The PDK used here is ASAP7 with modified .lib files: the timing, capacitance and power values were changed, while the .lef, .gds and wire RC files are unchanged. All results below are for the modified .lib, and differ from what the original PDK gives.

File: config.mk
export PLATFORM = asap7
export DESIGN_NAME = cpu_trace_buffer_flat
export DESIGN_NICKNAME = d
export VERILOG_FILES = /design/src/rtl/cpu_trace_buffer_if.sv /design/src/rtl/cpu_trace_buffer.sv /design/src/flat_wrapper.sv
export SDC_FILE = /design/constraint.sdc
export NUM_CORES = 1
export LEC_CHECK = 0
export BC_NLDM_LIB_FILES = /design/modified/asap7sc7p5t_AO_RVT_FF_nldm_211120.lib /design/modified/asap7sc7p5t_INVBUF_RVT_FF_nldm_220122.lib /design/modified/asap7sc7p5t_OA_RVT_FF_nldm_211120.lib /design/modified/asap7sc7p5t_SIMPLE_RVT_FF_nldm_211120.lib /design/modified/asap7sc7p5t_SEQ_RVT_FF_nldm_220123.lib
export BUFFER_PORTS_ARGS = -buffer_cell BUFx4_ASAP7_75t_R
export CORE_MARGIN = 1.5
export CORE_UTILIZATION = 40
export CORNER = BC
export CTS_BUF_LIST = BUFx8_ASAP7_75t_R
export CTS_CLUSTER_DIAMETER = 30
export DETAILED_ROUTE_END_ITERATION = 12
export SYNTH_ARGS = -nofsm -noshare
export SYNTH_HDL_FRONTEND = slang
export SYNTH_SLANG_ARGS = --single-unit
File: constraint.sdc
# times in ps, capacitances in fF
create_clock -name clk_i -period 570 [get_ports clk_i]
set_clock_uncertainty 5 [all_clocks]
set_input_delay 114 -clock clk_i [delete_from_list [all_inputs] [get_ports clk_i]]
set_output_delay 114 -clock clk_i [all_outputs]
set_load 1 [all_outputs]
File: src/rtl/cpu_trace_buffer_if.sv
// Bus bundle for the execution-trace capture unit: control, CPU snoop inputs,
// readback index and the capture status/readback outputs.
// Handshake: there is no backpressure. sample_i is a plain per-cycle
// qualifier (one retired instruction per high cycle) and every sample is
// consumed on the edge it is presented; arm_i/abort_i are single-cycle pulses.
interface cpu_trace_buffer_if #(
   parameter int PC_W   = 5,
   parameter int INS_W  = 8,
   parameter int DATA_W = 8,
   parameter int DEPTH  = 8
);
   localparam int PTR_W   = $clog2(DEPTH);
   localparam int ENTRY_W = PC_W + INS_W + DATA_W + 2;

   logic               arm_i;
   logic               abort_i;
   logic               trig_en_i;
   logic [PC_W-1:0]    trig_pc_i;
   logic [PTR_W-1:0]   post_cnt_i;
   logic               sample_i;
   logic [PC_W-1:0]    pc_i;
   logic [INS_W-1:0]   ins_i;
   logic [DATA_W-1:0]  acc_i;
   logic [1:0]         sw_i;
   logic [PTR_W:0]     rd_idx_i;
   logic [ENTRY_W-1:0] rd_data_o;
   logic [1:0]         state_o;
   logic               done_o;
   logic [PTR_W:0]     count_o;
   logic [PTR_W-1:0]   trig_pos_o;
   logic               overflow_o;

   modport master (
      output arm_i, abort_i, trig_en_i, trig_pc_i, post_cnt_i,
      output sample_i, pc_i, ins_i, acc_i, sw_i, rd_idx_i,
      input  rd_data_o, state_o, done_o, count_o, trig_pos_o, overflow_o
   );

   modport slave (
      input  arm_i, abort_i, trig_en_i, trig_pc_i, post_cnt_i,
      input  sample_i, pc_i, ins_i, acc_i, sw_i, rd_idx_i,
      output rd_data_o, state_o, done_o, count_o, trig_pos_o, overflow_o
   );
endinterface

File: src/rtl/cpu_trace_buffer.sv
// Execution-trace capture unit for the accumulator CPU. Records retired
// instruction state into a circular buffer with pre-trigger history, a
// PC-match (or first-sample) trigger and a programmable post-trigger count.
// Entries are read back oldest-first through a registered read port.
module cpu_trace_buffer #(
   parameter int PC_W   = 5,
   parameter int INS_W  = 8,
   parameter int DATA_W = 8,
   parameter int DEPTH  = 8
) (
   input logic              clk_i,
   input logic              reset,
   cpu_trace_buffer_if.slave bus
);
   localparam int PTR_W   = $clog2(DEPTH);
   localparam int ENTRY_W = PC_W + INS_W + DATA_W + 2;
   localparam logic [PTR_W:0] CNT_FULL = (PTR_W+1)'(DEPTH);

   typedef enum logic [1:0] {
      ST_IDLE      = 2'd0,
      ST_ARMED     = 2'd1,
      ST_TRIGGERED = 2'd2,
      ST_DONE      = 2'd3
   } state_t;

   state_t             state;
   logic [PTR_W-1:0]   wr_ptr;
   logic [PTR_W:0]     count;
   logic [PTR_W-1:0]   trig_pos;
   logic [PTR_W-1:0]   post_lat;
   logic [PTR_W-1:0]   remaining;
   logic               overflow;
   logic [ENTRY_W-1:0] rd_data;

   logic [ENTRY_W-1:0] mem [DEPTH];

   logic               capturing;
   logic               wr_en;
   logic               trig_hit;
   logic [ENTRY_W-1:0] wr_entry;
   logic [PTR_W:0]     rd_sum;
   logic [PTR_W-1:0]   rd_addr;
   logic               rd_valid;

   // Write qualification: arm/abort take the cycle, so a coincident sample is dropped.
   always_comb begin
      capturing = (state == ST_ARMED) || (state == ST_TRIGGERED);
      wr_en     = capturing && bus.sample_i && !bus.abort_i && !bus.arm_i;
      trig_hit  = bus.trig_en_i ? (bus.pc_i == bus.trig_pc_i) : 1'b1;
      wr_entry  = {bus.pc_i, bus.ins_i, bus.acc_i, bus.sw_i};
      // Oldest valid entry sits count slots behind the write pointer.
      rd_sum    = {1'b0, wr_ptr} - count + bus.rd_idx_i;
      rd_addr   = rd_sum[PTR_W-1:0];
      rd_valid  = bus.rd_idx_i < count;
   end

   // Capture FSM: arming, pointer/count bookkeeping, trigger and post-trigger countdown.
   always_ff @(posedge clk_i or negedge reset) begin
      if (!reset) begin
         state     <= ST_IDLE;
         wr_ptr    <= '0;
         count     <= '0;
         trig_pos  <= '0;
         post_lat  <= '0;
         remaining <= '0;
         overflow  <= 1'b0;
      end else if (bus.abort_i) begin
         // Buffer, count, trigger position and overflow are kept for readback.
         state <= ST_IDLE;
      end else if (bus.arm_i) begin
         state    <= ST_ARMED;
         wr_ptr   <= '0;
         count    <= '0;
         overflow <= 1'b0;
         post_lat <= bus.post_cnt_i;
      end else if (wr_en) begin
         wr_ptr <= wr_ptr + 1'b1;
         if (count == CNT_FULL) begin
            overflow <= 1'b1;
         end else begin
            count <= count + 1'b1;
         end
         if (state == ST_ARMED) begin
            if (trig_hit) begin
               trig_pos <= wr_ptr;
               if (post_lat == '0) begin
                  state <= ST_DONE;
               end else begin
                  remaining <= post_lat;
                  state     <= ST_TRIGGERED;
               end
            end
         end else begin
            remaining <= remaining - 1'b1;
            if (remaining == PTR_W'(1)) begin
               state <= ST_DONE;
            end
         end
      end
   end

   // Trace RAM write port; contents deliberately survive reset and abort.
   always_ff @(posedge clk_i) begin
      if (wr_en) begin
         mem[wr_ptr] <= wr_entry;
      end
   end

   // Registered readback; reads the pre-write contents on an address collision.
   always_ff @(posedge clk_i or negedge reset) begin
      if (!reset) begin
         rd_data <= '0;
      end else begin
         rd_data <= rd_valid ? mem[rd_addr] : '0;
      end
   end

   assign bus.rd_data_o  = rd_data;
   assign bus.state_o    = state;
   assign bus.done_o     = (state == ST_DONE);
   assign bus.count_o    = count;
   assign bus.trig_pos_o = trig_pos;
   assign bus.overflow_o = overflow;
endmodule

File: src/flat_wrapper.sv
// flat-port wrapper written by rule: the top's interface ports become plain ports
module cpu_trace_buffer_flat 
#(
   parameter int PC_W   = 5,
   parameter int INS_W  = 8,
   parameter int DATA_W = 8,
   parameter int DEPTH  = 8
)
  (clk_i, reset, bus_arm_i, bus_abort_i, bus_trig_en_i, bus_trig_pc_i, bus_post_cnt_i, bus_sample_i, bus_pc_i, bus_ins_i, bus_acc_i, bus_sw_i, bus_rd_idx_i, bus_rd_data_o, bus_state_o, bus_done_o, bus_count_o, bus_trig_pos_o, bus_overflow_o);
  cpu_trace_buffer_if #(.PC_W(PC_W), .INS_W(INS_W), .DATA_W(DATA_W), .DEPTH(DEPTH)) bus_i ();
  input logic clk_i;
  input logic reset;
  input wire logic [$bits(bus_i.arm_i)-1:0] bus_arm_i;
  input wire logic [$bits(bus_i.abort_i)-1:0] bus_abort_i;
  input wire logic [$bits(bus_i.trig_en_i)-1:0] bus_trig_en_i;
  input wire logic [$bits(bus_i.trig_pc_i)-1:0] bus_trig_pc_i;
  input wire logic [$bits(bus_i.post_cnt_i)-1:0] bus_post_cnt_i;
  input wire logic [$bits(bus_i.sample_i)-1:0] bus_sample_i;
  input wire logic [$bits(bus_i.pc_i)-1:0] bus_pc_i;
  input wire logic [$bits(bus_i.ins_i)-1:0] bus_ins_i;
  input wire logic [$bits(bus_i.acc_i)-1:0] bus_acc_i;
  input wire logic [$bits(bus_i.sw_i)-1:0] bus_sw_i;
  input wire logic [$bits(bus_i.rd_idx_i)-1:0] bus_rd_idx_i;
  output wire logic [$bits(bus_i.rd_data_o)-1:0] bus_rd_data_o;
  output wire logic [$bits(bus_i.state_o)-1:0] bus_state_o;
  output wire logic [$bits(bus_i.done_o)-1:0] bus_done_o;
  output wire logic [$bits(bus_i.count_o)-1:0] bus_count_o;
  output wire logic [$bits(bus_i.trig_pos_o)-1:0] bus_trig_pos_o;
  output wire logic [$bits(bus_i.overflow_o)-1:0] bus_overflow_o;
  assign bus_i.arm_i = bus_arm_i;
  assign bus_i.abort_i = bus_abort_i;
  assign bus_i.trig_en_i = bus_trig_en_i;
  assign bus_i.trig_pc_i = bus_trig_pc_i;
  assign bus_i.post_cnt_i = bus_post_cnt_i;
  assign bus_i.sample_i = bus_sample_i;
  assign bus_i.pc_i = bus_pc_i;
  assign bus_i.ins_i = bus_ins_i;
  assign bus_i.acc_i = bus_acc_i;
  assign bus_i.sw_i = bus_sw_i;
  assign bus_i.rd_idx_i = bus_rd_idx_i;
  assign bus_rd_data_o = bus_i.rd_data_o;
  assign bus_state_o = bus_i.state_o;
  assign bus_done_o = bus_i.done_o;
  assign bus_count_o = bus_i.count_o;
  assign bus_trig_pos_o = bus_i.trig_pos_o;
  assign bus_overflow_o = bus_i.overflow_o;
  cpu_trace_buffer #(.PC_W(PC_W), .INS_W(INS_W), .DATA_W(DATA_W), .DEPTH(DEPTH)) u_core (.clk_i(clk_i), .reset(reset), .bus(bus_i));
endmodule
File: asap7_excerpts/config.mk
# Some lines of asap7/config.mk
# A value set with ?= is a default, which the design's own settings replace.
export DONT_USE_CELLS          = *x1p*_ASAP7* *xp*_ASAP7*
export DONT_USE_CELLS          += SDF* ICG*
export IO_PLACER_H             ?= M4
export IO_PLACER_V             ?= M5
export PLACE_DENSITY ?= 0.60
export MIN_ROUTING_LAYER       ?= M2
export MIN_CLK_ROUTING_LAYER   ?= M4
export MAX_ROUTING_LAYER       ?= M7
File: asap7_excerpts/tech.lef
# Some lines of asap7/lef/asap7_tech_1x_201209.lef
LAYER M2
  TYPE ROUTING ;
  DIRECTION HORIZONTAL ;
  WIDTH 0.018 ;
  PITCH 0.045 0.036 ;
END M2
LAYER M3
  TYPE ROUTING ;
  DIRECTION VERTICAL ;
  PITCH 0.036 ;
  WIDTH 0.018 ;
END M3
LAYER M4
  TYPE ROUTING ;
  DIRECTION HORIZONTAL ;
  PITCH 0.048 ;
  WIDTH 0.024 ;
END M4
LAYER M5
  TYPE ROUTING ;
  DIRECTION VERTICAL ;
  PITCH 0.048 ;
  WIDTH 0.024 ;
END M5
LAYER M6
  TYPE ROUTING ;
  DIRECTION HORIZONTAL ;
  PITCH 0.064 ;
  WIDTH 0.032 ;
END M6
LAYER M7
  TYPE ROUTING ;
  DIRECTION VERTICAL ;
  PITCH 0.064 ;
  WIDTH 0.032 ;
  TYPE ROUTING ;
  DIRECTION VERTICAL ;
END M7
# Some lines of asap7/lef/asap7sc7p5t_28_R_1x_220121a.lef
SITE asap7sc7p5t
  CLASS CORE ;
  SIZE 0.054 BY 0.270 ;
END asap7sc7p5t
File: asap7_excerpts/setRC.tcl
# Some lines of asap7/setRC.tcl
# kohm/um and fF/um, for estimates until the routed wires are extracted.
set_layer_rc -layer M2 -resistance 4.62311E-02 -capacitance 1.84542E-01
set_layer_rc -layer M3 -resistance 3.63251E-02 -capacitance 1.53955E-01
set_layer_rc -layer M4 -resistance 2.03083E-02 -capacitance 1.89434E-01
set_layer_rc -layer M5 -resistance 1.93005E-02 -capacitance 1.71593E-01
set_layer_rc -layer M6 -resistance 1.18619E-02 -capacitance 1.76146E-01
set_layer_rc -layer M7 -resistance 1.25311E-02 -capacitance 1.47030E-01
set_wire_rc -signal -resistance 3.23151E-02 -capacitance 1.73323E-01
set_wire_rc -clock -resistance 5.13971E-02 -capacitance 1.44549E-01
File: asap7_excerpts/modified/cells.lib
/* modified .lib (not the original values) */
/* Excerpt of the modified library that the flow read. It holds, for a selection of cell families,
   the type with the most total area after synthesis (run 1). It also covers part of the worst setup
   path after synthesis (run 1). Delay tables are given for some arcs of that path, cut to the rows
   and columns near its slews and loads. Of an arc's conditions, only those that set its delay on
   the path are kept. Further tables are examples, with their first few index points only. Units and
   nominal conditions, the same in each file, are given once. Other cells, attributes and tables are
   omitted. */
/* /design/modified/asap7sc7p5t_AO_RVT_FF_nldm_211120.lib (modified) */
library (asap7sc7p5t_AO_RVT_FF_nldm_211120) {
  delay_model : table_lookup;
  capacitive_load_unit (1,ff);
  leakage_power_unit : "1pW";
  time_unit : "1ps";
  voltage_unit : "1V";
  nom_voltage : 0.77;
  lu_table_template (delay_template_7x7_x1) {
    variable_1 : input_net_transition;
    variable_2 : total_output_net_capacitance;
  }
  cell (AO21x1_ASAP7_75t_R) {
    area : 0.08748;
    leakage_power () {
      value : 43.468;
    }
    pin (Y) {
      direction : output;
      function : "(A1 * A2) + (B)";
    }
    pin (A1) {
      direction : input;
      capacitance : 0.545607;
    }
    pin (A2) {
      direction : input;
      capacitance : 0.558072;
    }
    pin (B) {
      direction : input;
      capacitance : 0.558327;
    }
  }
  cell (AOI211x1_ASAP7_75t_R) {
    area : 0.17496;
    pin (Y) {
      direction : output;
      function : "(!A1 * !B * !C) + (!A2 * !B * !C)";
      timing () {
        related_pin : "B";
        timing_sense : negative_unate;
        timing_type : combinational;
        when : "(!A1 * A2 * !C)";
        cell_rise (delay_template_7x7_x1) {
          index_1 ("5, 10, 20");
          index_2 ("0.72, 1.44");
          values ( \
            "8.22252, 10.6828", \
            "9.22698, 11.7015", \
            "10.8752, 13.6565" \
          );
        }
      }
    }
    pin (A1) {
      direction : input;
      capacitance : 0.805878;
    }
    pin (A2) {
      direction : input;
      capacitance : 0.87736;
    }
    pin (B) {
      direction : input;
      capacitance : 0.858064;
    }
    pin (C) {
      direction : input;
      capacitance : 0.932518;
    }
  }
}
/* /design/modified/asap7sc7p5t_INVBUF_RVT_FF_nldm_220122.lib (modified) */
library (asap7sc7p5t_INVBUF_RVT_FF_nldm_211120) {
  lu_table_template (delay_template_7x7_x1) {
    variable_1 : input_net_transition;
    variable_2 : total_output_net_capacitance;
  }
  cell (BUFx2_ASAP7_75t_R) {
    area : 0.0729;
    leakage_power () {
      value : 43.4893;
    }
    pin (Y) {
      direction : output;
      function : "A";
    }
    pin (A) {
      direction : input;
      capacitance : 0.669369;
    }
  }
  cell (BUFx3_ASAP7_75t_R) {
    area : 0.08748;
    pin (Y) {
      direction : output;
      function : "A";
      timing () {
        related_pin : "A";
        timing_sense : positive_unate;
        timing_type : combinational;
        cell_rise (delay_template_7x7_x1) {
          index_1 ("10, 20, 40, 80");
          index_2 ("5.76, 11.52, 23.04");
          values ( \
            "24.5535, 31.9304, 46.2251", \
            "28.3482, 35.6653, 49.9648", \
            "33.4441, 40.8895, 55.1256", \
            "40.1278, 47.6015, 61.9231" \
          );
        }
      }
    }
    pin (A) {
      direction : input;
      capacitance : 0.804475;
    }
  }
  cell (INVx1_ASAP7_75t_R) {
    area : 0.04374;
    leakage_power () {
      value : 20.8744;
    }
    pin (Y) {
      direction : output;
      function : "!A";
      timing () {
        related_pin : "A";
        timing_sense : negative_unate;
        timing_type : combinational;
        cell_rise (delay_template_7x7_x1) {
          index_1 ("5, 10, 20");
          index_2 ("0.72, 1.44");
          values ( \
            "6.8984, 9.52142", \
            "8.86151, 11.755", \
            "11.6397, 15.4832" \
          );
        }
      }
    }
    pin (A) {
      direction : input;
      capacitance : 0.581159;
    }
  }
}
/* /design/modified/asap7sc7p5t_OA_RVT_FF_nldm_211120.lib (modified) */
library (asap7sc7p5t_OA_RVT_FF_nldm_211120) {
  lu_table_template (delay_template_7x7_x1) {
    variable_1 : input_net_transition;
    variable_2 : total_output_net_capacitance;
  }
  cell (OA211x2_ASAP7_75t_R) {
    area : 0.11664;
    pin (Y) {
      direction : output;
      function : "(A1 * B * C) + (A2 * B * C)";
      timing () {
        related_pin : "C";
        timing_sense : positive_unate;
        timing_type : combinational;
        when : "(A1 * A2 * B)";
        cell_fall (delay_template_7x7_x1) {
          index_1 ("10, 20");
          index_2 ("1.44, 2.88, 5.76");
          values ( \
            "36.6984, 40.433, 46.3558", \
            "40.8977, 44.6386, 50.5421" \
          );
        }
      }
    }
    pin (A1) {
      direction : input;
      capacitance : 0.557401;
    }
    pin (A2) {
      direction : input;
      capacitance : 0.587532;
    }
    pin (B) {
      direction : input;
      capacitance : 0.450128;
    }
    pin (C) {
      direction : input;
      capacitance : 0.460679;
    }
  }
  cell (OA21x2_ASAP7_75t_R) {
    area : 0.10206;
    leakage_power () {
      value : 65.1162;
    }
    pin (Y) {
      direction : output;
      function : "(A1 * B) + (A2 * B)";
    }
    pin (A1) {
      direction : input;
      capacitance : 0.636908;
    }
    pin (A2) {
      direction : input;
      capacitance : 0.667945;
    }
    pin (B) {
      direction : input;
      capacitance : 0.655411;
    }
  }
  cell (OA33x2_ASAP7_75t_R) {
    area : 0.1458;
    pin (Y) {
      direction : output;
      function : "(A1 * B1) + (A1 * B2) + (A1 * B3) + (A2 * B1) + (A2 * B2) + (A2 * B3) + (A3 * B1) + (A3 * B2) + (A3 * B3)";
      timing () {
        related_pin : "A1";
        timing_sense : positive_unate;
        timing_type : combinational;
        when : "(!A2 * !A3 * B1 * B2 * B3)";
        cell_fall (delay_template_7x7_x1) {
          index_1 ("10, 20, 40");
          index_2 ("1.44, 2.88");
          values ( \
            "38.9125, 42.8191", \
            "41.0518, 44.9464", \
            "45.1724, 49.0912" \
          );
        }
      }
    }
    pin (A1) {
      direction : input;
      capacitance : 0.595887;
    }
    pin (A2) {
      direction : input;
      capacitance : 0.565889;
    }
    pin (A3) {
      direction : input;
      capacitance : 0.631948;
    }
    pin (B1) {
      direction : input;
      capacitance : 0.631222;
    }
    pin (B2) {
      direction : input;
      capacitance : 0.611214;
    }
    pin (B3) {
      direction : input;
      capacitance : 0.668351;
    }
  }
}
/* /design/modified/asap7sc7p5t_SIMPLE_RVT_FF_nldm_211120.lib (modified) */
library (asap7sc7p5t_SIMPLE_RVT_FF_nldm_250407) {
  lu_table_template (delay_template_7x7) {
    variable_1 : input_net_transition;
    variable_2 : total_output_net_capacitance;
  }
  power_lut_template (power_template_7x7) {
    variable_1 : input_transition_time;
    variable_2 : total_output_net_capacitance;
  }
  cell (AND2x2_ASAP7_75t_R) {
    area : 0.08748;
    cell_leakage_power : 57.5754;
    leakage_power () {
      value : 57.5754;
    }
    pin (Y) {
      direction : output;
      function : "(A * B)";
      timing () {
        related_pin : "A";
        timing_sense : positive_unate;
        timing_type : combinational;
        cell_rise (delay_template_7x7) {
          index_1 ("5, 10, 20");
          index_2 ("1.44, 2.88, 5.76");
          values ( \
            "18.7645, 21.9776, 27.5201", \
            "20.017, 23.227, 28.7622", \
            "22.2523, 25.4793, 31.0309" \
          );
        }
      }
      internal_power () {
        related_pin : "B";
        rise_power (power_template_7x7) {
          index_1 ("5, 10, 20");
          index_2 ("1.44, 2.88, 5.76");
          values ( \
            "0.433106, 0.447569, 0.461489", \
            "0.426557, 0.439198, 0.454528", \
            "0.418315, 0.426134, 0.442554" \
          );
        }
      }
    }
    pin (A) {
      direction : input;
      capacitance : 0.644701;
    }
    pin (B) {
      direction : input;
      capacitance : 0.657793;
    }
  }
  cell (FAx1_ASAP7_75t_R) {
    area : 0.20412;
    cell_leakage_power : 75.6236;
    leakage_power () {
      value : 75.6236;
    }
    pin (CON) {
      direction : output;
      function : "(!A * !B) + (!A * !CI) + (!B * !CI)";
    }
    pin (SN) {
      direction : output;
      function : "(A * B * !CI) + (A * !B * CI) + (!A * B * CI) + (!A * !B * !CI)";
      timing () {
        related_pin : "CI";
        timing_sense : positive_unate;
        timing_type : combinational;
        when : "(A * !B)";
        cell_rise (delay_template_7x7) {
          index_1 ("20, 40, 80");
          index_2 ("1.44, 2.88, 5.76");
          values ( \
            "33.4018, 48.7491, 79.0352", \
            "37.7508, 53.7533, 84.328", \
            "43.9581, 61.8237, 94.3559" \
          );
        }
      }
    }
    pin (A) {
      direction : input;
      capacitance : 1.90025;
    }
    pin (B) {
      direction : input;
      capacitance : 2.08504;
    }
    pin (CI) {
      direction : input;
      capacitance : 1.5357;
    }
  }
  cell (NAND2x1_ASAP7_75t_R) {
    area : 0.08748;
    cell_leakage_power : 36.5114;
    leakage_power () {
      value : 36.5114;
    }
    pin (Y) {
      direction : output;
      function : "(!A) + (!B)";
      timing () {
        related_pin : "A";
        timing_sense : negative_unate;
        timing_type : combinational;
        cell_rise (delay_template_7x7) {
          index_1 ("20, 40, 80");
          index_2 ("1.44, 2.88, 5.76");
          values ( \
            "21.008, 26.8325, 37.8262", \
            "27.9888, 35.578, 47.8907", \
            "38.1341, 48.1297, 64.2303" \
          );
        }
      }
      timing () {
        related_pin : "B";
        timing_sense : negative_unate;
        timing_type : combinational;
        cell_fall (delay_template_7x7) {
          index_1 ("20, 40");
          index_2 ("2.88, 5.76");
          values ( \
            "19.768, 28.5647", \
            "24.8684, 36.2771" \
          );
        }
      }
    }
    pin (A) {
      direction : input;
      capacitance : 0.971082;
    }
    pin (B) {
      direction : input;
      capacitance : 0.972495;
    }
  }
  cell (NOR2x1_ASAP7_75t_R) {
    area : 0.08748;
    cell_leakage_power : 28.8999;
    leakage_power () {
      value : 28.8999;
    }
    pin (Y) {
      direction : output;
      function : "(!A * !B)";
      timing () {
        related_pin : "A";
        timing_sense : negative_unate;
        timing_type : combinational;
        cell_rise (delay_template_7x7) {
          index_1 ("5, 10");
          index_2 ("0.72, 1.44, 2.88");
          values ( \
            "5.14832, 6.5817, 9.3852", \
            "6.07307, 7.5522, 10.3697" \
          );
        }
      }
    }
    pin (A) {
      direction : input;
      capacitance : 1.3618;
    }
    pin (B) {
      direction : input;
      capacitance : 1.38024;
    }
  }
  cell (OR3x1_ASAP7_75t_R) {
    area : 0.08748;
    cell_leakage_power : 47.3244;
    leakage_power () {
      value : 47.3244;
    }
    pin (Y) {
      direction : output;
      function : "(A) + (B) + (C)";
      timing () {
        related_pin : "A";
        timing_sense : positive_unate;
        timing_type : combinational;
        cell_rise (delay_template_7x7) {
          index_1 ("5, 10, 20");
          index_2 ("0.72, 1.44, 2.88");
          values ( \
            "9.3864, 11.3421, 15.0079", \
            "10.7087, 12.6669, 16.3396", \
            "12.5148, 14.5012, 18.2242" \
          );
        }
      }
      internal_power () {
        related_pin : "C";
        rise_power (power_template_7x7) {
          index_1 ("5, 10, 20");
          index_2 ("0.72, 1.44, 2.88");
          values ( \
            "0.27169, 0.280581, 0.287878", \
            "0.264926, 0.271996, 0.28037", \
            "0.258582, 0.264904, 0.272696" \
          );
        }
      }
    }
    pin (A) {
      direction : input;
      capacitance : 0.549104;
    }
    pin (B) {
      direction : input;
      capacitance : 0.515077;
    }
    pin (C) {
      direction : input;
      capacitance : 0.542865;
    }
  }
  cell (TIEHIx1_ASAP7_75t_R) {
    area : 0.04374;
    cell_leakage_power : 0.484314;
    leakage_power () {
      value : 0.484314;
    }
    pin (H) {
      direction : output;
      function : "1";
    }
  }
  cell (XNOR2x2_ASAP7_75t_R) {
    area : 0.16038;
    cell_leakage_power : 89.5317;
    leakage_power () {
      value : 89.5317;
    }
    pin (Y) {
      direction : output;
      function : "(A * B) + (!A * !B)";
      timing () {
        related_pin : "A";
        timing_sense : non_unate;
        timing_type : combinational;
        cell_rise (delay_template_7x7) {
          index_1 ("5, 10");
          index_2 ("1.44, 2.88");
          values ( \
            "21.5647, 23.9228", \
            "22.7663, 25.13" \
          );
        }
      }
    }
    pin (A) {
      direction : input;
      capacitance : 1.20129;
    }
    pin (B) {
      direction : input;
      capacitance : 1.12592;
    }
  }
}
/* /design/modified/asap7sc7p5t_SEQ_RVT_FF_nldm_220123.lib (modified) */
library (asap7sc7p5t_SEQ_RVT_FF_nldm_220123) {
  lu_table_template (delay_template_7x7) {
    variable_1 : input_net_transition;
    variable_2 : total_output_net_capacitance;
  }
  power_lut_template (passive_power_template_7x1) {
    variable_1 : input_transition_time;
  }
  cell (DFFHQNx1_ASAP7_75t_R) {
    area : 0.2916;
    leakage_power () {
      value : 125.079;
    }
    pin (QN) {
      direction : output;
      function : "IQN";
      timing () {
        related_pin : "CLK";
        timing_sense : non_unate;
        timing_type : rising_edge;
        cell_rise (delay_template_7x7) {
          index_1 ("5, 10, 20");
          index_2 ("0.72, 1.44");
          values ( \
            "42.8687, 47.0995", \
            "44.8663, 49.0465", \
            "48.1225, 52.3558" \
          );
        }
      }
    }
    pin (CLK) {
      direction : input;
      capacitance : 0.443708;
      internal_power () {
        when : "(!D * !QN)";
        fall_power (passive_power_template_7x1) {
          index_1 ("5, 10");
          values ( \
            "0.59125, 0.586477" \
          );
        }
      }
    }
    pin (D) {
      direction : input;
      capacitance : 0.528147;
    }
    ff (IQN,IQNN) {
      clocked_on : "CLK";
      next_state : "!D";
    }
  }
}
The following results are with the modified .lib, not the original.
# == The excerpt's cells in the synthesized netlist (run 1) ==
# synth_cells_by_type
cell_type,count,total_area_um2
DFFHQNx1,184,53.654
AND2x2,181,15.834
OR3x1,136,11.897
OA21x2,101,10.308
AO21x1,109,9.535
NAND2x1,109,9.535
NOR2x1,98,8.573
OA33x2,42,6.124
BUFx2,83,6.051
OA211x2,47,5.482
AOI211x1,23,4.024
BUFx3,28,2.449
INVx1,52,2.274
XNOR2x2,7,1.123
FAx1,2,0.408
TIEHIx1,1,0.044
types not in the excerpt (23),182,32.688
all cells,1385,180.005

# == Cell delays on the worst setup path before layout (run 1) ==
# Ideal clock, no wire load.
# synth_path_start
kind,input to register
input_arrival_ps,114.0
# synth_arcs
cell_type,arc,edges,input_slew_ps,load_fF,arc_delay_ps,out_arrival_ps
BUFx2,A->Y,fall->fall,0.0,5.65,24.5,138.5
BUFx2,A->Y,fall->fall,23.6,5.93,35.1,173.7
BUFx2,A->Y,fall->fall,25.0,6.04,35.8,209.5
NAND2x1,A->Y,fall->rise,25.4,1.53,23.3,232.8
FAx1,CI->SN,rise->rise,26.1,1.93,40.0,272.8
BUFx3,A->Y,rise->rise,39.6,7.30,35.3,308.1
NAND2x1,B->Y,rise->fall,25.5,5.60,30.2,338.3
BUFx2,A->Y,fall->fall,43.8,6.39,42.5,380.8
OA33x2,A1->Y,fall->fall,27.5,0.45,39.9,420.7
OA211x2,C->Y,fall->fall,12.1,0.86,36.1,456.8
AOI211x1,B->Y,fall->rise,12.5,0.53,9.0,465.8
# synth_capture
arrival_time_ps,465.8
required_time_ps,545.3
path_slack_ps,79.6

The following results are with the modified .lib, not the original.
==> metrics.yaml, run 1 <==
synth_top_area_cell: "DFFHQNx1"
area_growth_pct: 6.88
required_ps: 637
cts_max_level: 1
startpoint: "u_core.wr_ptr[0]"
power_frac_seq_pct: 28.1
io_pins: 75
cts_tree: "built"
synthDistinctLibCells: 39
port_buffers: 74
viasPerCell: 7.94
cts_resized: 0
seq_area_frac_synth_pct: 38.7
path_cells: "XOR2x2, NAND2x1, FAx1, INVx2, NAND2x2, OA33x2, OA211x2, AOI211x1"
path_delay_family: "compound AO/OA/AOI/OAI gates"
grt_first_pass_wirelength_mm: 6.18
die-area_sq_um: 586
place.gp.congestion: 0.545
status: "finished clean"
synth_common_cells: "DFFHQNx1, AND2x2, OR3x1"
tns_ps: 0
switching_share_pct: 35.9
power.total_mw: 2.04
synth_flop_cell: "DFFHQNx1"
cts_made_buffers: 24
drv_cap: 0
crit_path_start_kind: "register"
drtAntennaViolNets: 0
p_int_mw: 1.31
yosysMostFrequentCell: "DFFHQNx1"
cp_slowest_cell: "DFFASRHQNx1"
comb_power_share_pct: 48.2
critPathMaxFanout: 44
drc: 0
worstMarginPinSlew_ps: 231
die_h_um: 24.2
die_x_um: 24.2
dr.pass1.iters: 4
cellPowerDensity_mw_per_mm2: 10600
fmax_mhz: 2190
arrival_ps: 524
path_buf_inv: 1
rows: 78
drive_gt1_share_pct: 39.3
yosysWarnings: 1
n_fill_cell: 2196
async_flop_share_pct: 18.6
p_switching_mw: 0.731
root_buffer: "BUFx8"
finalCriticalPeriod_ps: 458
routedWlPerCell_um: 2.55
synth_top_area_share_pct: 29.8
dp_hpwl_mm: 2.46
grt-ovfl-total: 0
cts.clk_slew.worst_paths_ps: 18
worstReg2RegStart: "u_core.wr_ptr[0]"
rsz0062_at_grt: "false"
antenna-diode-count: 0
avgSynthCellArea_sq_um: 0.130
grt_max_degree: 85
synthTopCellsByArea: "DFFHQNx1, DFFASRHQNx1, AND2x2"
netlist_area_sq_um: 180
slowest_delay_ps: 92
routed_wl_mm: 4.08
insertion_delay_ps: 93
drv_slew: 0
grt_usage_pct: 8.11
peakVddDrop_mv: 4.89
grt_pass1_vias: 11148
clockPowerShare_pct: 23.7
slew_headroom_pct: 28.0
vias: 12697
coreArea_sq_um: 446
syn_inst: 1385
hold_viol: 0
post-route-period-util_pct: 80.3
drtIter0Drc: 281
worstHoldPathType: "in2async"
initial_core_util_pct: 40.4
postCtsSetupRepairBufs: 0
p_leak_nw: 78.3
numClockSinks: 226
finalSetupViolations: 0
clockBufferDepth: 3
critPathCaptureType: "register"
crit_type: "reg2reg"
synth-seq-cells: 226
holdBufCountCts: 0
nets: 1469
[final timing paths]
path	to	slack, ps	cells past startpoint
max	u_core.bus.rd_data_o[3]	112	8
min	u_core.bus.state_o[0]	31	1
max reg2reg	u_core.bus.rd_data_o[3]	112	8
min reg2reg	u_core.mem[2][22]	51	2
max in group asynchronous	u_core.bus.rd_data_o[8]	494	1
min in group clk_i	u_core.post_lat[1]	35	2
[power by group through the flow]
stage	combinational (mW)	sequential (mW)	clock [mW]
2_1_floorplan	0.895	0.581	0
3_3_place_gp	0.969	0.590	0
3_5_place_dp	0.975	0.590	0
4_1_cts	0.976	0.573	0.490
5_1_grt	1.02	0.576	0.511
6_report	0.983	0.573	0.483
[routing by layer]
| layer | wire length, um | vias to the layer above | part of all wire [%] | track usage [%] |
|---|---|---|---|---|
| M4 | 347 | 96 | 8.5 | 1.69 |
| M2 | 1640 | 7027 | 40 | 19.1 |
| M1 | - | 4890 | - | - |
| M3 | 1950 | 684 | 48 | 16.5 |
| M7 | 0 | - | 0 | 0 |
| M6 | 0 | 0 | 0 | 0 |
| M5 | 143 | 0 | 3.5 | 2.13 |
[through the flow]
| step | setup slack [ps] | util, % | std cells | hold slack, ps | instance area (sq um) |
|---|---|---|---|---|---|
| floorplan | 79.6 | - | 1426 | 48.0 | 182 |
| global placement | 76.3 | 41.8 | 1556 | 50.0 | 186 |
| global route | 95.2 | 43.2 | 1600 | 25.3 | 192 |
| CTS | 116 | 43.2 | 1600 | 30.2 | 192 |
| detailed placement | 75.4 | 41.8 | 1556 | 50.3 | 186 |
| finish | 112 | 43.2 | 1600 | 31.3 | 192 |
[cells in the final DEF, fill, tap and decap left out, drive strengths merged, types with 4 or more instances in the layout]
cell       count
AND2         181
AND3          10
AND4          34
AO21         126
AO22           4
AOI211        23
BUF          125
DFFASRHQN     42
DFFHQN       184
INV           66
NAND2        109
NOR2          98
OA21         101
OA211         47
OA22          20
OA33          42
OAI21          5
OR3          136
OR4           21
TIEHI         42
XNOR2          7
XOR2           7
[final cells by class]
type	count	area (sq um)	share of cell area, %
Clock inverter	13	0.714	0.371
Sequential cell	226	69.6	36.2
Multi-Input combinational cell	985	98.1	51.0
Timing Repair Buffer	94	9.89	5.14
Inverter	53	2.33	1.21
Tap cell	156	4.55	2.36
Tie cell	42	1.84	0.955
Clock buffer	31	5.42	2.82
[sequential cells by signal (all words and copies together) (netlist names)]
register,cells
u_core.post_lat,3
u_core.mem,184
u_core.bus.state_o,2
u_core.bus.trig_pos_o,3
u_core.bus.rd_data_o,23
u_core.bus.overflow_o,1
u_core.remaining,3
u_core.wr_ptr,3
u_core.bus.count_o,4
[logic make-up after synthesis]
logic type                 synth area share (%)
and+or+nand+nor                            29.5
AOI/OAI and AO/OA                          23.2
DFF                                        38.7
buffers and inverters                      6.93
xor gates and xnor gates                   1.26
adders and majority gates                 0.445
other                                    0.0243
Note: power is estimated with default switching activity, not from simulation.
==> run 2, diff against run 1 <==
--- a/config.mk
+++ b/config.mk
@@ -5,6 +5,7 @@
 export SDC_FILE = /design/constraint.sdc
 export NUM_CORES = 1
 export LEC_CHECK = 0
+export ABC_AREA = 1
 export BC_NLDM_LIB_FILES = /design/modified/asap7sc7p5t_AO_RVT_FF_nldm_211120.lib /design/modified/asap7sc7p5t_INVBUF_RVT_FF_nldm_220122.lib /design/modified/asap7sc7p5t_OA_RVT_FF_nldm_211120.lib /design/modified/asap7sc7p5t_SIMPLE_RVT_FF_nldm_211120.lib /design/modified/asap7sc7p5t_SEQ_RVT_FF_nldm_220123.lib
 export BUFFER_PORTS_ARGS = -buffer_cell BUFx4_ASAP7_75t_R
 export CORE_MARGIN = 1.5
==> constraint.sdc (replaced) <==
# times in ps, capacitances in fF
create_clock -name clk_i -period 410 [get_ports clk_i]
set_clock_uncertainty 5 [all_clocks]
set_input_delay 82 -clock clk_i [delete_from_list [all_inputs] [get_ports clk_i]]
set_output_delay 82 -clock clk_i [all_outputs]
set_load 1 [all_outputs]
The following results are with the modified .lib, not the original.
==> run 2 against run 1 <==
Area after synthesis shrank 9.2%. Hold slack lost 23 ps. Routed wire length shrank 23%. Register-to-register slack lost 70 ps. Design area shrank 7.0%. Non-clock buffer count grew 22. Largest cell class unchanged.
==> metrics.yaml, run 2 <==
status: "finished clean"
nets: 1344  # -8.5%
synth_top_area_share_pct: 32.8  # +3.0 points
hold_viol: 0  # unchanged
worstHoldPathType: "in2reg"
largest_reg_flops: 184  # unchanged
grt_max_degree: 74  # -13%
cp_slowest_cell: "FAx1"
synth-seq-cells: 226  # unchanged
fin_cells: 1465  # -8.4%
min_from: "bus_ins_i[6]"
clockBufferDepth: 3  # unchanged
root_buffer: "BUFx8"
grt_first_pass_wirelength_mm: 4.98  # -19%
drtIter0Drc: 123  # -56%
grt-ovfl-total: 0  # unchanged
die-area_sq_um: 539  # -8.1%
grt_pass1_vias: 9300  # -17%
netlist_area_sq_um: 164  # -9.2%
peakVddDrop_mv: 5.36  # +9.5%
power.total_mw: 2.42  # +18%
crit_path_start_kind: "register"
dp_cells: 1420  # -8.7%
yosysMostFrequentCell: "AOI21x1"
critPathCaptureType: "register"
cts_resized: 0  # unchanged
dp_hpwl_mm: 2.13  # -13%
slowest_delay_ps: 75  # -17 ps
finish.utilization_pct: 44.3  # +1.2 points
coreArea_sq_um: 404  # -9.5%
startpoint: "u_core.wr_ptr[0]"
io_pins: 75  # unchanged
path_cells: "XNOR2x1, NOR2x1, INVx1, FAx1, BUFx3, AOI21x1, OAI21x1, AOI21x1, INVx1, NOR2x1"
grt_usage_pct: 7.11  # -1.0 points
seq_area_frac_synth_pct: 42.6  # +3.9 points
mostFrequentLayoutCells: "AOI21x1, DFFHQNx1, NAND2x1, NOR2x1, INVx1"
insertion_delay_ps: 92  # about the same
largest-register: "u_core.mem"
dr.pass1.iters: 4  # unchanged
synth_common_cells: "AOI21x1, DFFHQNx1, NAND2x1"
cts_tree: "built"
crit_type: "reg2reg"
drv_cap: 0  # unchanged
worstReg2RegStart: "u_core.wr_ptr[0]"
routedWlPerCell_um: 2.14  # -16%
cts_max_level: 1  # unchanged
port_buffers: 74  # unchanged
drtAntennaViolNets: 0  # unchanged
numClockSinks: 226  # unchanged
synth_top_area_cell: "DFFHQNx1"
place.gp.congestion: 0.555  # +1.9%
critPathMaxFanout: 17  # -61%
die_h_um: 23.2  # -4.1%
p_leak_nw: 63.9  # -18%
arrival_ps: 434  # -90 ps
required_ps: 477  # -160 ps
area_growth_pct: 9.39
worstMarginPinSlew_ps: 175  # -55.5 ps
vias: 10024  # -21%
synthDistinctLibCells: 35  # -10%
cts.clk_slew.worst_paths_ps: 17  # about the same
yosysWarnings: 1  # unchanged
syn_inst: 1213  # -12%
path_buf_inv: 3  # +2
synthTopCellsByArea: "DFFHQNx1, AOI21x1, DFFASRHQNx1"
antenna-diode-count: 0  # unchanged
synth_flop_cell: "DFFHQNx1"
fmax_mhz: 2720  # +24%
drive_gt1_share_pct: 21.0  # -18 points
path_delay_family: "buffers and inverters"
tns_ps: 0  # unchanged
rsz0062_at_grt: "false"
hold_ws_ps: 7.85  # -23.4 ps
async_flop_share_pct: 18.6  # unchanged
viasPerCell: 6.84  # -14%
routed_wl_mm: 3.13  # -23%
die_x_um: 23.2  # -4.1%
rows: 74  # -5.1%
n_fill_cell: 2093  # -4.7%
holdBufCountCts: 2  # +2
drv_slew: 0  # unchanged
finalCriticalPeriod_ps: 368  # -90.0 ps
avgSynthCellArea_sq_um: 0.135  # +3.7%
post-route-period-util_pct: 89.7  # +9.4 points
finalSetupViolations: 0  # unchanged
postCtsSetupRepairBufs: 0  # unchanged
slew_headroom_pct: 45.3  # +17 points
drc: 0  # unchanged
final_common_cell: "AOI21x1"
cellPowerDensity_mw_per_mm2: 13500  # +27%
cts_made_buffers: 23  # -4.2%
initial_core_util_pct: 40.5  # +0.14 points
==> run 2: cell types whose count changed in the layout (fill, tap and decap cells not counted), moves of 42 or more <==
cell | before | now
AND2x2 | 181 | 4
NOR2x1 | 98 | 147
INVx1 | 59 | 139
OA33x2 | 42 | 0
NAND2x1 | 107 | 165
AO21x1 | 109 | 56
OA211x2 | 47 | 0
OR3x1 | 136 | 0
AOI21x1 | 0 | 202
==> run 2: cells by family after synthesis <==
group / after synthesis / synth area share, %
compound gates: 407 / 28.5
xor+xnor: 15 / 1.49
fa+ha+maj: 3 / 0.330
buf+inv: 225 / 8.69
flops: 226 / 42.6
other cells: 1 / 0.0268
simple gates: 336 / 18.4
==> run 2: path summary, 6_finish.rpt <==
path / cells after the start / slack [ps] / endpoint
max: 10 / 42 / u_core.bus.rd_data_o[13]
min: 3 / 8 / u_core.mem[0][16]
max reg2reg: 10 / 42 / u_core.bus.rd_data_o[13]
min reg2reg: 1 / 38 / u_core.mem[2][0]
max in group asynchronous: 2 / 346 / u_core.bus.trig_pos_o[2]
min in group asynchronous: 2 / 17 / u_core.bus.rd_data_o[5]
==> run 2: layer usage <==
layer	routed length, um	track usage, %
M7	0	0
M6	0	0
M5	95	1.58
M4	160	1.38
M3	1470	13.9
M2	1410	17.8
==> run 2: worst register-to-register path: cells and delay by family (launching register included) <==
family	cells	stage delay, ps
buffers and inverters	3	95
adder cells (fa/ha/maj)	1	75
AO/OA/AOI/OAI	3	53
XOR/XNOR	1	27
flip-flops	1	74
AND/OR/NAND/NOR	2	20
==> run 2: final cells by class <==
| cell class | instances | area [sq um] | area share [%] |
|---|---|---|---|
| multi-input combinational | 761 | 79.7 | 44.6 |
| sequential | 226 | 69.6 | 38.9 |
| timing repair buffer | 116 | 12.3 | 6.86 |
| inverter | 131 | 5.85 | 3.27 |
| clock buffer | 26 | 4.55 | 2.54 |
| tap | 148 | 4.32 | 2.41 |
| tie | 42 | 1.84 | 1.03 |
| clock inverter | 15 | 0.758 | 0.424 |
==> run 2: power by group <==
| group | switching [mW] | leakage (nW) | internal, mW | total [mW] |
|---|---|---|---|---|
| combinational | 0.559 | 37.4 | 0.393 | 0.952 |
| clock | 0.269 | 2.21 | 0.329 | 0.598 |
| sequential | 0.0871 | 24.3 | 0.778 | 0.865 |
| total | 0.916 | 63.9 | 1.50 | 2.42 |
==> run 2: metrics by stage <==
| step | setup WS, ps | instance area [sq um] |
|---|---|---|
| after global routing | 28.7 | 179 |
| after CTS | 45.0 | 179 |
| final | 42.4 | 179 |
| after detailed placement | 2.88 | 173 |
| after floorplan | 60.0 | 165 |
| after global placement | 3.20 | 173 |
==> run 3, diff against run 2 <==
--- a/config.mk
+++ b/config.mk
@@ -8,12 +8,13 @@
 export ABC_AREA = 1
 export BC_NLDM_LIB_FILES = /design/modified/asap7sc7p5t_AO_RVT_FF_nldm_211120.lib /design/modified/asap7sc7p5t_INVBUF_RVT_FF_nldm_220122.lib /design/modified/asap7sc7p5t_OA_RVT_FF_nldm_211120.lib /design/modified/asap7sc7p5t_SIMPLE_RVT_FF_nldm_211120.lib /design/modified/asap7sc7p5t_SEQ_RVT_FF_nldm_220123.lib
 export BUFFER_PORTS_ARGS = -buffer_cell BUFx4_ASAP7_75t_R
-export CORE_MARGIN = 1.5
+export CORE_MARGIN = 1
 export CORE_UTILIZATION = 40
 export CORNER = BC
 export CTS_BUF_LIST = BUFx8_ASAP7_75t_R
 export CTS_CLUSTER_DIAMETER = 30
 export DETAILED_ROUTE_END_ITERATION = 12
+export RECOVER_POWER = 50
 export SYNTH_ARGS = -nofsm -noshare
 export SYNTH_HDL_FRONTEND = slang
 export SYNTH_SLANG_ARGS = --single-unit
The following results are with the modified .lib, not the original.
==> run 3 against run 2 <==
Critical path depth increased by 1. Hold slack worse by 0.26 ps. Cell count shrank 0.55%. Design area fell by 0.28%. Global-route usage up 0.65 points. Largest cell class unchanged.
==> metrics.yaml, run 3 (synthesis results as in run 2) <==
status: "finished clean"
cts_made_buffers: 23  # unchanged
multiInputGateArea_sq_um: 79.4  # -0.40%
antenna-diode-count: 0  # unchanged
root_buffer: "BUFx8"
rr_endpoint: "u_core.bus.rd_data_o[5]"
hold_viol: 0  # unchanged
peakVddDrop_mv: 8.79  # +64%
regArea_sq_um: 69.6  # unchanged
vias: 10083  # +0.59%
drv_cap: 0  # unchanged
worstReg2RegStart: "u_core.bus.count_o[0]"
place.gp.congestion: 0.524  # -5.7%
critPathCaptureType: "register"
rr_worst_depth: 11  # +1
grt_max_degree: 97  # +31%
crit_path_start_kind: "register"
post-place-ws_ps: 15.9  # +13.0 ps
p_leak_nw: 62.9  # -1.6%
finalSetupViolations: 0  # unchanged
cts_max_level: 1  # unchanged
crit_path_end: "u_core.bus.rd_data_o[5]"
p_int_mw: 1.59  # +5.7%
largest-register: "u_core.mem"
dr.pass1.iters: 4  # unchanged
path_delay_family: "buffers and inverters"
area_growth_pct: 9.09
insertion_delay_ps: 92  # about the same
slew_headroom_pct: 26.4  # -19 points
wirelength_m2_mm: 1.45  # +2.8%
drtIter0Drc: 144  # +17%
die_h_um: 22.2  # -4.3%
comb_power_share_pct: 38.0  # -1.4 points
cp_slowest_cell: "DFFASRHQNx1"
routedWlPerCell_um: 2.13  # -0.54%
die-area_sq_um: 494  # -8.4%
crit_type: "reg2reg"
fmax_mhz: 2630  # -3.3%
clockBufferDepth: 3  # unchanged
grt_pass1_vias: 9234  # -0.71%
drc: 0  # unchanged
cellPowerDensity_mw_per_mm2: 14100  # +4.3%
final_common_cell: "AOI21x1"
crit_cells: 11  # +1
worstMarginPinSlew_ps: 235  # +60.5 ps
hold_ws_ps: 7.60  # -0.256 ps
tns_ps: 0  # unchanged
reg2reg_slack_ps: 30  # -13 ps
rsz0062_at_grt: "false"
switching_share_pct: 36.9  # -1.0 points
drv_slew: 0  # unchanged
startpoint: "u_core.bus.count_o[0]"
cts.clk_slew.worst_paths_ps: 18  # about the same
numClockSinks: 226  # unchanged
grt_first_pass_wirelength_mm: 4.93  # -1.0%
coreArea_sq_um: 402  # -0.27%
cts_tree: "built"
cts_resized: 0  # unchanged
die_x_um: 22.2  # -4.3%
finalCriticalPeriod_ps: 380  # +12.7 ps
largest_reg_flops: 184  # unchanged
io_pins: 75  # unchanged
viasPerCell: 6.92  # +1.1%
wl_m4_um: 177  # +11%
clockPowerShare_pct: 27.6  # +2.8 points
mostFrequentLayoutCells: "AOI21x1, DFFHQNx1, NAND2x1, NOR2x1, INVx1"
required_ps: 479  # +2 ps
p_switching_mw: 0.927  # +1.3%
nets: 1335  # -0.67%
port_buffers: 74  # unchanged
slowest_delay_ps: 62  # -13 ps
critPathMaxFanout: 21  # +4
routed_wl_mm: 3.10  # -1.1%
grt_usage_pct: 7.76  # +0.65 points
route.m3.wl_mm: 1.40  # -4.6%
fin_ws_ps: 29.7  # -12.7 ps
drtAntennaViolNets: 0  # unchanged
drive_gt1_share_pct: 20.4  # -0.56 points
power_frac_seq_pct: 34.4  # -1.4 points
rows: 74  # unchanged
path_buf_inv: 4  # +1
arrival_ps: 449  # +15 ps
grt-ovfl-total: 0  # unchanged
n_fill_cell: 2038  # -2.6%
worstHoldPathType: "in2reg"
path_cells: "BUFx2, XOR2x1, NOR2x1, NOR2x2, INVx3, BUFx3, NAND2x1, AOI21x1, AOI21x1, INVx1, NOR2x1"
initial_core_util_pct: 40.6  # +0.11 points
dp_hpwl_mm: 1.96  # -7.7%
post-route-period-util_pct: 92.7  # +3.1 points
-- run 3: worst min-delay path by stage --
stage / from / endpoint / depth (start not counted)
CTS: reset / u_core.bus.rd_data_o[5] / 1
global route: bus_ins_i[0] / u_core.mem[0][10] / 3
global placement: u_core.mem[0][1] / u_core.mem[0][1] / 1
finish: bus_ins_i[1] / u_core.mem[2][11] / 3
detailed placement: u_core.mem[2][7] / u_core.mem[2][7] / 1
floorplan: u_core.mem[0][0] / u_core.mem[0][0] / 1
-- run 3: final cells by class --
type / instances / share of cell area, %
multi-input combinational: 761 / 44.5
tie: 42 / 1.03
clock inverter: 9 / 0.302
tap: 148 / 2.42
clock buffer: 33 / 3.24
sequential: 226 / 39.0
inverter: 131 / 3.25
timing repair buffer: 107 / 6.25
-- run 3: metal layers --
layer  track usage [%]  vias to the layer above  share of wire (%)
M6                   0                        0                  0
M1                   -                     4013                  -
M7                   0                        -                  0
M3                14.7                      340                 45
M4                1.46                       66                5.7
M5                1.28                        0                2.4
M2                20.5                     5664                 47
-- run 3: worst register-to-register path: stages (launching register included) --
cell and delay [ps]:
DFFASRHQNx1 62, BUFx2 42, XOR2x1 25, NOR2x1 12, NOR2x2 26, INVx3 62
BUFx3 58, NAND2x1 32, AOI21x1 10, AOI21x1 9, INVx1 14, NOR2x1 7
-- run 3: power by group through the flow --
stage          registers, mW  clock network [mW]  logic [mW]
2_1_floorplan          0.880                   0       0.798
3_3_place_gp           0.890                   0       0.960
3_5_place_dp           0.890                   0       0.964
4_1_cts                0.867               0.703       0.967
5_1_grt                0.872               0.728        1.01
6_report               0.865               0.692       0.955
-- run 3: repair_timing --
action / 4_1_cts / 5_1_grt
hold endpoints to repair: 3 / 0
setup buffers: 0 / 0
hold buffers: 3 / 0
-- run 3: per-stage QoR --
step	cells	util, %	area (sq um)	total power [mW]
2_1_floorplan	1254	-	165	1.68
3_3_place_gp	1412	42.9	173	1.85
3_5_place_dp	1412	42.9	173	1.85
4_1_cts	1457	44.5	179	2.54
5_1_grt	1457	44.3	178	2.61
6_report	1457	44.3	178	2.51
